**config.mk**
```make
export PLATFORM = ihp-sg13g2
export DESIGN_NAME = alu_seq
export DESIGN_NICKNAME = d
export VERILOG_FILES = /design/src/rtl/alu_seq_pkg.sv /design/src/rtl/alu_seq.sv
export SDC_FILE = /design/constraint.sdc
export NUM_CORES = 1
export LEC_CHECK = 0
export ABC_AREA = 1
export BUFFER_PORTS_ARGS = -buffer_cell sg13g2_buf_2
export CORE_MARGIN = 30
export CORE_UTILIZATION = 35
export DETAILED_ROUTE_END_ITERATION = 8
export PLACE_DENSITY = 0.55
export SKIP_LAST_GASP = 1
export SLEW_MARGIN = 20
export SYNTH_ARGS = -nofsm -noshare
export SYNTH_HDL_FRONTEND = slang
export SYNTH_SLANG_ARGS = --single-unit
export TNS_END_PERCENT = 5
```
**constraint.sdc**
```tcl
create_clock -name iClk -period 1.1 [get_ports iClk]
set_clock_uncertainty 0.05 [all_clocks]
set_input_delay 0.22 -clock iClk [delete_from_list [all_inputs] [get_ports iClk]]
set_output_delay 0.22 -clock iClk [all_outputs]
set_load 0.01 [all_outputs]
```
**src/rtl/alu_seq_pkg.sv**
```systemverilog
// Shared definitions for the alu_seq accumulator sequencer: opcode
// constants, FSM state encoding, flag bit positions and ALU selects.
package alu_seq_pkg;

    typedef enum logic [1:0] {
        IDLE = 2'd0,
        EXEC = 2'd1,
        DAA1 = 2'd2,
        DAA2 = 2'd3
    } stateT;

    localparam logic [3:0] OP_ADD = 4'd0;
    localparam logic [3:0] OP_ADC = 4'd1;
    localparam logic [3:0] OP_SUB = 4'd2;
    localparam logic [3:0] OP_SBB = 4'd3;
    localparam logic [3:0] OP_ANA = 4'd4;
    localparam logic [3:0] OP_XRA = 4'd5;
    localparam logic [3:0] OP_ORA = 4'd6;
    localparam logic [3:0] OP_CMP = 4'd7;
    localparam logic [3:0] OP_INR = 4'd8;
    localparam logic [3:0] OP_DCR = 4'd9;
    localparam logic [3:0] OP_DAA = 4'd10;
    localparam logic [3:0] OP_LDA = 4'd11;
    localparam logic [3:0] OP_STC = 4'd12;
    localparam logic [3:0] OP_CMC = 4'd13;
    localparam logic [3:0] OP_CMA = 4'd14;
    localparam logic [3:0] OP_NOP = 4'd15;

    localparam logic [2:0] ALU_ADD = 3'b000;
    localparam logic [2:0] ALU_SUB = 3'b010;

    localparam int FLAG_S  = 7;
    localparam int FLAG_Z  = 6;
    localparam int FLAG_AC = 4;
    localparam int FLAG_P  = 2;
    localparam int FLAG_C  = 0;

    // Implemented flag bits; bits 5, 3 and 1 always read as zero.
    localparam logic [7:0] FLAG_MASK     = 8'hD5;
    // Same set without carry, for ops that keep the old carry.
    localparam logic [7:0] FLAG_MASK_NOC = 8'hD4;

    // Ops 0-6 map straight onto the ALU select.
    function automatic logic isAluOp(input logic [3:0] op);
        return (op <= OP_ORA);
    endfunction

endpackage

```
**src/rtl/alu_seq.sv**
```systemverilog
// alu_seq: accumulator/flag sequencer around an external 8-bit ALU.
// Ports:
//   iClk, iRst          clock, synchronous active-high reset
//   iOpV/oOpR           op handshake (ready only in IDLE)
//   iOp, iData          opcode and operand/load data
//   oAcc, oFlg, oDone   accumulator, flag register, completion pulse
//   oAluS/A/B/F         drive to the ALU (all zero in IDLE)
//   iAluY, iAluF        ALU result and result flags
//
// state | meaning
// IDLE  | ready, waiting for iOpV
// EXEC  | single-pass op, write at end of cycle
// DAA1  | decimal adjust, low-nibble correction pass
// DAA2  | decimal adjust, high-nibble correction pass
module alu_seq
    import alu_seq_pkg::*;
(
    input  logic       iClk,
    input  logic       iRst,
    input  logic       iOpV,
    output logic       oOpR,
    input  logic [3:0] iOp,
    input  logic [7:0] iData,
    output logic [7:0] oAcc,
    output logic [7:0] oFlg,
    output logic       oDone,
    output logic [2:0] oAluS,
    output logic [7:0] oAluA,
    output logic [7:0] oAluB,
    output logic [7:0] oAluF,
    input  logic [7:0] iAluY,
    input  logic [7:0] iAluF
);

    stateT      state;
    logic [3:0] opReg;
    logic [7:0] dataReg;
    logic       ac1;
    logic       upper;

    logic daaLow;
    logic daaHigh;

    // Low correction is decided from the accumulator at accept; high
    // correction from the pass-1 result and carry as DAA1 ends.
    assign daaLow  = (oAcc[3:0] > 4'd9) || oFlg[FLAG_AC];
    assign daaHigh = (iAluY[7:4] > 4'd9) || oFlg[FLAG_C] || iAluF[FLAG_C];

    always_ff @(posedge iClk) begin
        if (iRst) begin
            state   <= IDLE;
            oOpR    <= 1'b1;
            oDone   <= 1'b0;
            oAcc    <= 8'h00;
            oFlg    <= 8'h00;
            opReg   <= OP_NOP;
            dataReg <= 8'h00;
            ac1     <= 1'b0;
            upper   <= 1'b0;
            oAluS   <= 3'b000;
            oAluA   <= 8'h00;
            oAluB   <= 8'h00;
            oAluF   <= 8'h00;
        end else begin
            oDone <= 1'b0;
            unique case (state)
                IDLE: begin
                    if (iOpV) begin
                        opReg   <= iOp;
                        dataReg <= iData;
                        oOpR    <= 1'b0;
                        if (iOp == OP_DAA) begin
                            state <= DAA1;
                            oAluS <= ALU_ADD;
                            oAluA <= oAcc;
                            oAluB <= daaLow ? 8'h06 : 8'h00;
                            oAluF <= oFlg;
                        end else begin
                            state <= EXEC;
                            oAluA <= 8'h00;
                            oAluB <= 8'h00;
                            oAluF <= 8'h00;
                            oAluS <= 3'b000;
                            if (isAluOp(iOp) || iOp == OP_CMP) begin
                                oAluS <= (iOp == OP_CMP) ? ALU_SUB : iOp[2:0];
                                oAluA <= oAcc;
                                oAluB <= iData;
                                oAluF <= oFlg;
                            end else if (iOp == OP_INR || iOp == OP_DCR) begin
                                oAluS <= (iOp == OP_DCR) ? ALU_SUB : ALU_ADD;
                                oAluA <= oAcc;
                                oAluB <= 8'h01;
                                oAluF <= oFlg;
                            end
                        end
                    end
                end
                EXEC: begin
                    if (isAluOp(opReg)) begin
                        oAcc <= iAluY;
                        oFlg <= iAluF & FLAG_MASK;
                    end else begin
                        case (opReg)
                            OP_CMP: oFlg <= iAluF & FLAG_MASK;
                            OP_INR, OP_DCR: begin
                                oAcc <= iAluY;
                                oFlg <= (iAluF & FLAG_MASK_NOC) | {7'b0, oFlg[FLAG_C]};
                            end
                            OP_LDA: oAcc <= dataReg;
                            OP_CMA: oAcc <= ~oAcc;
                            OP_STC: oFlg[FLAG_C] <= 1'b1;
                            OP_CMC: oFlg[FLAG_C] <= ~oFlg[FLAG_C];
                            default: ;
                        endcase
                    end
                    state <= IDLE;
                    oOpR  <= 1'b1;
                    oDone <= 1'b1;
                    oAluS <= 3'b000;
                    oAluA <= 8'h00;
                    oAluB <= 8'h00;
                    oAluF <= 8'h00;
                end
                DAA1: begin
                    oAcc  <= iAluY;
                    ac1   <= iAluF[FLAG_AC];
                    upper <= daaHigh;
                    oAluA <= iAluY;
                    oAluB <= daaHigh ? 8'h60 : 8'h00;
                    state <= DAA2;
                end
                DAA2: begin
                    oAcc <= iAluY;
                    oFlg <= (iAluF & 8'hC4)
                          | {3'b000, ac1, 4'b0000}
                          | {7'b0, upper | oFlg[FLAG_C]};
                    state <= IDLE;
                    oOpR  <= 1'b1;
                    oDone <= 1'b1;
                    oAluS <= 3'b000;
                    oAluA <= 8'h00;
                    oAluB <= 8'h00;
                    oAluF <= 8'h00;
                end
                default: begin
                    state <= IDLE;
                    oOpR  <= 1'b1;
                end
            endcase
        end
    end

endmodule

```
==> results.cfg, run 1 <==
[yosys]
synthCells = 372
seq_area_frac_synth_pct = 50.3
synth_area_leaders = dfrbpq_1 (50%), a21oi_1 (9.3%), nand2_1 (9.2%), o21ai_1 (7.1%), inv_1 (3.6%)
syn-cell-area_mm2 = 0.00536
synth_ff_type = dfrbpq_1
synthDistinctLibCells = 24
syn_avg_cell_area_um2 = 14.4
ys_seq_elements = 55
synth_top_area_share_pct = 50.3
yosysWarnings = 1
synth_top_cell_by_area = dfrbpq_1

[clock_tree]
cts_buffers = 9
cts.path.max_buffers = 2
cts_tree = built
ctsHoldBuffers = 0
cts-root-buf = buf_4
htreeDepth = 3
insertion_delay_ps = 240
cts.sink_count = 55
clk_pin_slew_worst_paths_ps = 50

[timing]
max_slew_margin_pct = 92.7
timing.final.ws_setup_ps = 31.4
tightestPinTransition_ps = 184
rsz0062_at_grt = yes
fin_crit_sh_pct = 97.1
setup_viol = 0
slew_violations = 0
post-route-min-period_ps = 1070
fmax_ghz = 0.936
tns_ps = 0
drv_fanout = 0
hold_viol = 0

[floorplanning]
die_h_um = 184
die_x_um = 184
core_mm2 = 0.0149
nWellTaps = 0
die_area_mm2 = 0.0338
initial_core_util_pct = 35.9
num_rows = 32
boundaryPins = 76

[critical_path]
cp.arrival_ps = 1140
critPathKind = reg -> reg
endpoint_kind = flop
cp-start-kind = flop
cp_max_fo = 8
critPathRequiredTime_ps = 1170

[global_route]
grt_pass1_vias = 2908
grt_usage_pct = 5.24
grt_pass1_wl_um = 19600
grt_overflow = 0
grt_antenna_before_repair = 0
grt_max_degree = 9

[outcome]
status = finished, final reports clean

[place]
hpwl_um = 10600
gp_congestion = 0.525
placedCellCount = 528
place_area_mm2 = 0.00670
port_buffers = 66
pre_cts_slack_ps = -36.1

[power]
powerDensity_mw_per_mm2 = 632
p_leak_nw = 524
ir_drop_v = 0.0505

[routing]
drc = 0
wl_metal2_um = 7050
routedWlPerCell_um = 23.9
wl_um = 12900
firstDrtPassIters = 4
viasPerCell = 5.15
first_iter_violations = 137
wl_metal4_um = 171
routed-via-count = 2774
antenna_left = 0
wl_metal3_um = 5640

[min_path]
min_path_type = in -> reg

[final_layout]
area_growth_pct = 28.2
final_cell_area_mm2 = 0.00687
fin_nets = 571
fill_cells = 967
drive_gt1_share_pct = 25.6
final_core_util_pct = 46.0
n_antenna_cell = 0
instances_no_fill = 539

[flow_run]
maxCapViolCount = 0
state kept, by name, indices dropped and copies added (netlist names):
name,flops
dataReg,8
oDone,1
oOpR,1
oAluF,5
opReg,4
upper,1
ac1,1
state,2
oAluA,8
oFlg,5
oAluB,8
oAcc,8
oAluS,3
metrics by stage:
| step | power (mW) | hold WS, ps |
|---|---|---|
| after floorplan | 3.33 | 229 |
| after global placement | 3.62 | 233 |
| after detailed placement | 3.63 | 238 |
| after CTS | 4.39 | 82.2 |
| after global routing | 4.55 | 74.6 |
| final | 4.34 | 94.8 |
cell usage after synthesis (all sizes together), types with 2 or more instances:
library cell   n
nand3         21
buf           19
nor2          39
a21oi         55
inv           43
nor3           4
dfrbpq        55
nor2b          3
o21ai         42
nand4          2
nand2         81
a221oi         2
repair_timing:
item,in CTS,in global routing
gates resized for setup,2,3
setup buffers,0,1
cloned,0,0
endpoints found under the setup margin,2,32
endpoints found under the hold margin,0,0
pin swaps,0,0
layer usage:
| metal | track usage (%) | vias up | part of all wire, % |
|---|---|---|---|
| Metal1 | - | 1531 | - |
| Metal2 | 13.3 | 1204 | 55 |
| Metal3 | 8.21 | 35 | 44 |
| Metal4 | 0 | 4 | 1.3 |
| Metal5 | 0 | - | 0.16 |
logic make-up after synthesis:
family / Yosys count / share of synthesized area, %
simple gates: 152 / 23.6
other cells: 2 / 0.271
flops: 55 / 50.3
buf+inv: 62 / 8.46
compound gates: 101 / 17.4
report_power, final:
| group | switching, mW | internal [mW] | total [mW] |
|---|---|---|---|
| registers | 0.0716 | 2.87 | 2.94 |
| logic | 0.387 | 0.268 | 0.655 |
| clock network | 0.444 | 0.305 | 0.749 |
| total | 0.903 | 3.44 | 4.34 |
final cells by class:
class,count,area [um^2],share of cell area (%)
Timing Repair Buffer,117,1110,16.2
Sequential cell,55,2700,39.3
Clock buffer,9,131,1.90
Tie cell,61,443,6.44
Clock inverter,1,5.44,0.0792
Inverter,43,259,3.78
Multi-Input combinational cell,253,2220,32.3
worst paths after layout:
check,cells past startpoint,endpoint,slack (ps),startpoint
worst min register to register,2,oDone$_SDFF_PP0_,250,state[0]$_SDFFE_PP0P_
worst max-delay path,11,oAcc[7]$_SDFFE_PP0P_,30,opReg[0]$_SDFFE_PP1P_
worst max register to register,11,oAcc[7]$_SDFFE_PP0P_,30,opReg[0]$_SDFFE_PP1P_
worst min-delay path,2,dataReg[4]$_SDFFE_PP0P_,90,iRst
layout by cell type (no fill, tap or decap), drive strengths merged:
cell type  Yosys  routed
nand4          2       2
nor3           4       4
buf           19     126
and2           1       1
a22oi          1       1
inv           43      44
nor2          39      39
nand3         21      21
o21ai         42      42
nor2b          3       3
a21oi         55      55
tiehi          1      55
nor4           1       1
a21o           1       1
a221oi         2       2
dfrbpq        55      55
nand2         81      81
tielo          1       6
worst max-delay path, cell delays in order, from the launching register on:
cell	delay, ps
dfrbpq_1	230
nand2_2	70
nor2_2	100
inv_2	40
nand2_2	40
inv_2	30
nand2_2	40
nand2_2	90
buf_8	110
nand2_1	40
nand2_1	50
nor2_1	50
Power figures use the tool's default switching activity.
==> run 2: changes to the inputs <==
CORE_UTILIZATION = 49   (was 35)
GPL_TIMING_DRIVEN = 0   (was default)
PLACE_DENSITY = 0.75   (was 0.55)
==> results.cfg, run 2 (synthesis results as in run 1) <==
[floorplanning]
die_x_um = 165
nWellTaps = 0
boundaryPins = 76
die_h_um = 165
num_rows = 27
die_area_mm2 = 0.0271
core_mm2 = 0.0106
initial_core_util_pct = 50.4

[critical_path]
endpoint_kind = flop
cp.arrival_ps = 1270
slowest_stage = dfrbpq_2
worst_path_most_repeated_cell = nand2_2
worstRegToRegCells = 13
crit_chain = nand2_2 > nor2_2 > buf_8 > inv_2 > nand2_2 > inv_2 > nand2_2 > nand2_2 > buf_8 > buf_16 > nand2_2 > nand2_2 > nor2_2
cp_max_fo = 8
critPathMaxStageDelay_ps = 230
rr_endpoint = oAcc[3]$_SDFFE_PP0P_
critPathKind = reg -> reg
cp-start-kind = flop
critPathRequiredTime_ps = 1170
ff2ff_setup_slack_ps = -100
r2r_start = opReg[1]$_SDFFE_PP1P_

[clock_tree]
cts_tree = built
insertion_delay_ps = 240
htreeDepth = 3
clk_pin_slew_worst_paths_ps = 50
cts.path.max_buffers = 2
cts-root-buf = buf_4
cts_buffers = 9
cts.sink_count = 55

[final_layout]
fin_nets = 581
n_antenna_cell = 0
final_core_util_pct = 66.0
drive_gt1_share_pct = 27.3
final_cell_area_mm2 = 0.00702
layout_common_cells = buf_2 (78), nand2_1 (66), a21oi_1 (55), tiehi (55), dfrbpq_1 (49)
area_growth_pct = 31.0
instances_no_fill = 549
layout_commonest_cell = buf_2

[timing]
fmax_ghz = 0.835
timing.final.ws_setup_ps = -97.9
fin_crit_sh_pct = 109
post-route-min-period_ps = 1200
max_slew_margin_pct = 89.3
drv_fanout = 0
tightestPinTransition_ps = 268
tns_ps = -757
rsz0062_at_grt = yes
hold_ws_ps = 104
setup_viol = 24
hold_viol = 0
slew_violations = 0

[place]
gp_congestion = 0.499
hpwl_um = 10800
placedCellCount = 513
port_buffers = 65
pre_cts_slack_ps = -437
place_area_mm2 = 0.00650

[min_path]
hold_end = dataReg[6]$_SDFFE_PP0P_
hold_depth = 3
min_path_type = in -> reg
hold_start = iData[6]

[power]
finalPower_mw = 4.41
p_leak_nw = 261
ir_drop_v = 0.00759
powerDensity_mw_per_mm2 = 629

[routing]
routed-via-count = 3021
wl_um = 13900
drc = 0
antenna_left = 0
firstDrtPassIters = 4
viasPerCell = 5.50
routedWlPerCell_um = 25.3
first_iter_violations = 223

[global_route]
grt_usage_pct = 6.94
grt_antenna_before_repair = 0
grt_pass1_wl_um = 20500
grt_overflow = 0
grt_pass1_vias = 2947
grt_max_degree = 9

[flow_run]
maxCapViolCount = 0

[outcome]
status = finished with violations
violations = negative setup slack
run 2: critical path: cells and delay by family, from the launching register on:
family / cells / cell delay [ps]
DFF: 1 / 230
buffers and inverters: 5 / 320
and+or+nand+nor: 8 / 480
run 2: how the worst max path moves through the flow:
stage | start | endpoint | slack [ps] | depth (start not counted)
after global routing | opReg[2]$_SDFFE_PP1P_ | oAcc[3]$_SDFFE_PP0P_ | -140 | 14
final | opReg[1]$_SDFFE_PP1P_ | oAcc[3]$_SDFFE_PP0P_ | -100 | 13
after CTS | state[1]$_SDFFE_PP0P_ | oAluB[2]$_SDFFE_PP0P_ | -60 | 7
after floorplan | opReg[2]$_SDFFE_PP1P_ | oAcc[2]$_SDFFE_PP0P_ | 50 | 11
after global placement | iOp[2] | oAluA[6]$_SDFFE_PP0P_ | -230 | 7
after detailed placement | opReg[2]$_SDFFE_PP1P_ | oAcc[3]$_SDFFE_PP0P_ | -440 | 13
run 2: area by class of cell:
| class | count | area, um^2 |
|---|---|---|
| Buffer | 19 | 194 |
| Clock buffer | 9 | 131 |
| Clock inverter | 1 | 5.44 |
| Fill cell | 564 | 3610 |
| Inverter | 43 | 276 |
| Multi-Input combinational cell | 253 | 2220 |
| Sequential cell | 55 | 2710 |
| Tie cell | 61 | 443 |
| Timing Repair Buffer | 108 | 1040 |
run 2: power by group:
part / internal, mW / total [mW] / switching (mW)
clock network: 0.305 / 0.735 / 0.430
registers: 2.87 / 2.94 / 0.0739
logic: 0.305 / 0.735 / 0.430
total: 3.48 / 4.41 / 0.934
run 2: timing repair:
item / CTS / global route
resized for setup: 36 / 12
endpoints found under the setup margin: 50 / 50
setup buffers: 19 / 7
hold endpoints to repair: 0 / 0
hold buffers: 0 / 0
pin swaps: 6 / 5
run 2: per-layer routing:
metal   track usage (%)  vias up  wire, um
Metal1                -     1556         -
Metal2             18.0     1378      7430
Metal3             10.4       87      6040
Metal4            0.186        0       441
Metal5                0        -         0
==> run 3: changes to the inputs <==
==> constraint.sdc (replaced) <==
create_clock -name iClk -period 1.1 [get_ports iClk]
set_clock_uncertainty 0.05 [all_clocks]
set_input_delay 0.11 -clock iClk [delete_from_list [all_inputs] [get_ports iClk]]
set_output_delay 0.11 -clock iClk [all_outputs]
set_load 0.01 [all_outputs]
==> results.cfg, run 3 (synthesis results as in run 1) <==
[critical_path]
endpoint_kind = flop
cp-start-kind = flop
critPathRequiredTime_ps = 1170
cp.arrival_ps = 1270
critPathKind = reg -> reg
cp_max_fo = 8

[clock_tree]
clk_pin_slew_worst_paths_ps = 50
cts_buffers = 9
cts-root-buf = buf_4
cts_tree = built
htreeDepth = 3
insertion_delay_ps = 240
cts.sink_count = 55
cts.path.max_buffers = 2

[outcome]
violations = negative setup slack
status = finished with violations

[timing]
timing.final.ws_setup_ps = -98.7
post-route-min-period_ps = 1200
fin_crit_sh_pct = 109
fmax_ghz = 0.834
rsz0062_at_grt = yes
slew_violations = 0
drv_fanout = 0
hold_viol = 0
max_slew_margin_pct = 90.0
setup_viol = 17
tightestPinTransition_ps = 250

[routing]
wl_um = 14200
viasPerCell = 5.42
drc = 0
routed-via-count = 3067
antenna_left = 0
routedWlPerCell_um = 25.0
first_iter_violations = 242
firstDrtPassIters = 4

[power]
p_leak_nw = 253
switching_share_pct = 20.9
power.switching_mw = 0.934
powerDensity_mw_per_mm2 = 611
clock_power_share_pct = 16.2
combPwrFrac_pct = 17.8
finalPower_mw = 4.46
p_int_mw = 3.53
ir_drop_v = 0.00752
power_frac_seq_pct = 66.0

[place]
gp_congestion = 0.499
hpwl_um = 10800
port_buffers = 65
place_area_mm2 = 0.00650

[floorplanning]
boundaryPins = 76
die_area_mm2 = 0.0271
num_rows = 27
initial_core_util_pct = 50.4
die_h_um = 165
die_x_um = 165
core_mm2 = 0.0106
nWellTaps = 0

[final_layout]
fin_nets = 598
layout_common_cells = buf_2 (75), nand2_1 (67), a21oi_1 (55), tiehi (55), dfrbpq_1 (49)
layout_commonest_cell = buf_2
fill_cells = 527
final_cell_area_mm2 = 0.00731
drive_gt1_share_pct = 26.7
area_growth_pct = 36.3
n_antenna_cell = 0

[global_route]
grt_max_degree = 9
grt_overflow = 0
grt_pass1_vias = 2981
grt_usage_pct = 6.99
grt_pass1_wl_um = 20700
grt_antenna_before_repair = 0

[flow_run]
maxCapViolCount = 0

[min_path]
min_path_type = in -> reg
[run 3: path summary, 6_finish.rpt]
| check | startpoint | endpoint | slack (ps) | cells past startpoint |
|---|---|---|---|---|
| worst max-delay path | opReg[1]$_SDFFE_PP1P_ | oAcc[3]$_SDFFE_PP0P_ | -100 | 13 |
| worst min-delay path | iAluF[4] | ac1$_SDFFE_PP0P_ | 20 | 3 |
| worst max register to register | opReg[1]$_SDFFE_PP1P_ | oAcc[3]$_SDFFE_PP0P_ | -100 | 13 |
| worst min register to register | oOpR$_SDFFE_PP1P_ | oOpR$_SDFFE_PP1P_ | 250 | 2 |
[run 3: through the flow]
step	hold WS, ps	utilization, %	std cells	setup TNS [ps]	worst slack, ps
4_1_cts	3.23	66.0	547	-983	-63.2
6_report	16.7	68.7	566	-590	-98.7
2_1_floorplan	160	-	431	0	51.1
3_3_place_gp	235	60.0	496	-3790	-123
5_1_grt	4.26	68.7	566	-3090	-140
3_5_place_dp	243	61.2	513	-13810	-437
[run 3: final cells by class]
| class | count | area, um^2 | area share, % |
|---|---|---|---|
| plain buffers | 19 | 249 | 3.40 |
| clock buffers | 9 | 131 | 1.79 |
| clock inverters | 1 | 5.44 | 0.0745 |
| inverters | 43 | 274 | 3.75 |
| multi-input cells | 253 | 2220 | 30.4 |
| flip-flops and latches | 55 | 2710 | 37.0 |
| tie cells | 61 | 443 | 6.06 |
| repair buffers | 125 | 1280 | 17.5 |
[run 3: power by group through the flow]
stage | clock network, mW | registers, mW | logic (mW)
final | 0.724 | 2.94 | 0.794
after global routing | 0.817 | 2.95 | 0.872
after CTS | 0.754 | 2.94 | 0.716
after detailed placement | 0 | 2.98 | 0.626
after global placement | 0 | 2.97 | 0.589
after floorplan | 0 | 2.98 | 0.351
[run 3: critical path, stage by stage, from the launching register on]
cell	delay [ps]
dfrbpq_2	230
nand2_2	80
nor2_2	90
buf_8	90
inv_2	20
nand2_2	40
inv_2	30
nand2_2	40
nand2_2	80
buf_8	100
buf_16	80
nand2_2	30
nand2_2	50
nor2_2	60
[run 3: what timing repair did]
item / in CTS / in global routing
setup endpoints to repair: 49 / 50
resized for setup: 33 / 23
hold buffers: 6 / 1
endpoints found under the hold margin: 6 / 1
pin swaps: 5 / 8
setup buffers: 18 / 18
[run 3: metal layers]
metal   track usage [%]  share of wire (%)  vias to the layer above  wire (um)
Metal1                -                  -                     1588          -
Metal2             18.1                 53                     1368       7510
Metal3             10.5                 42                      106       6000
Metal4            0.186                4.3                        5        612
Metal5                0               0.25                        -         36
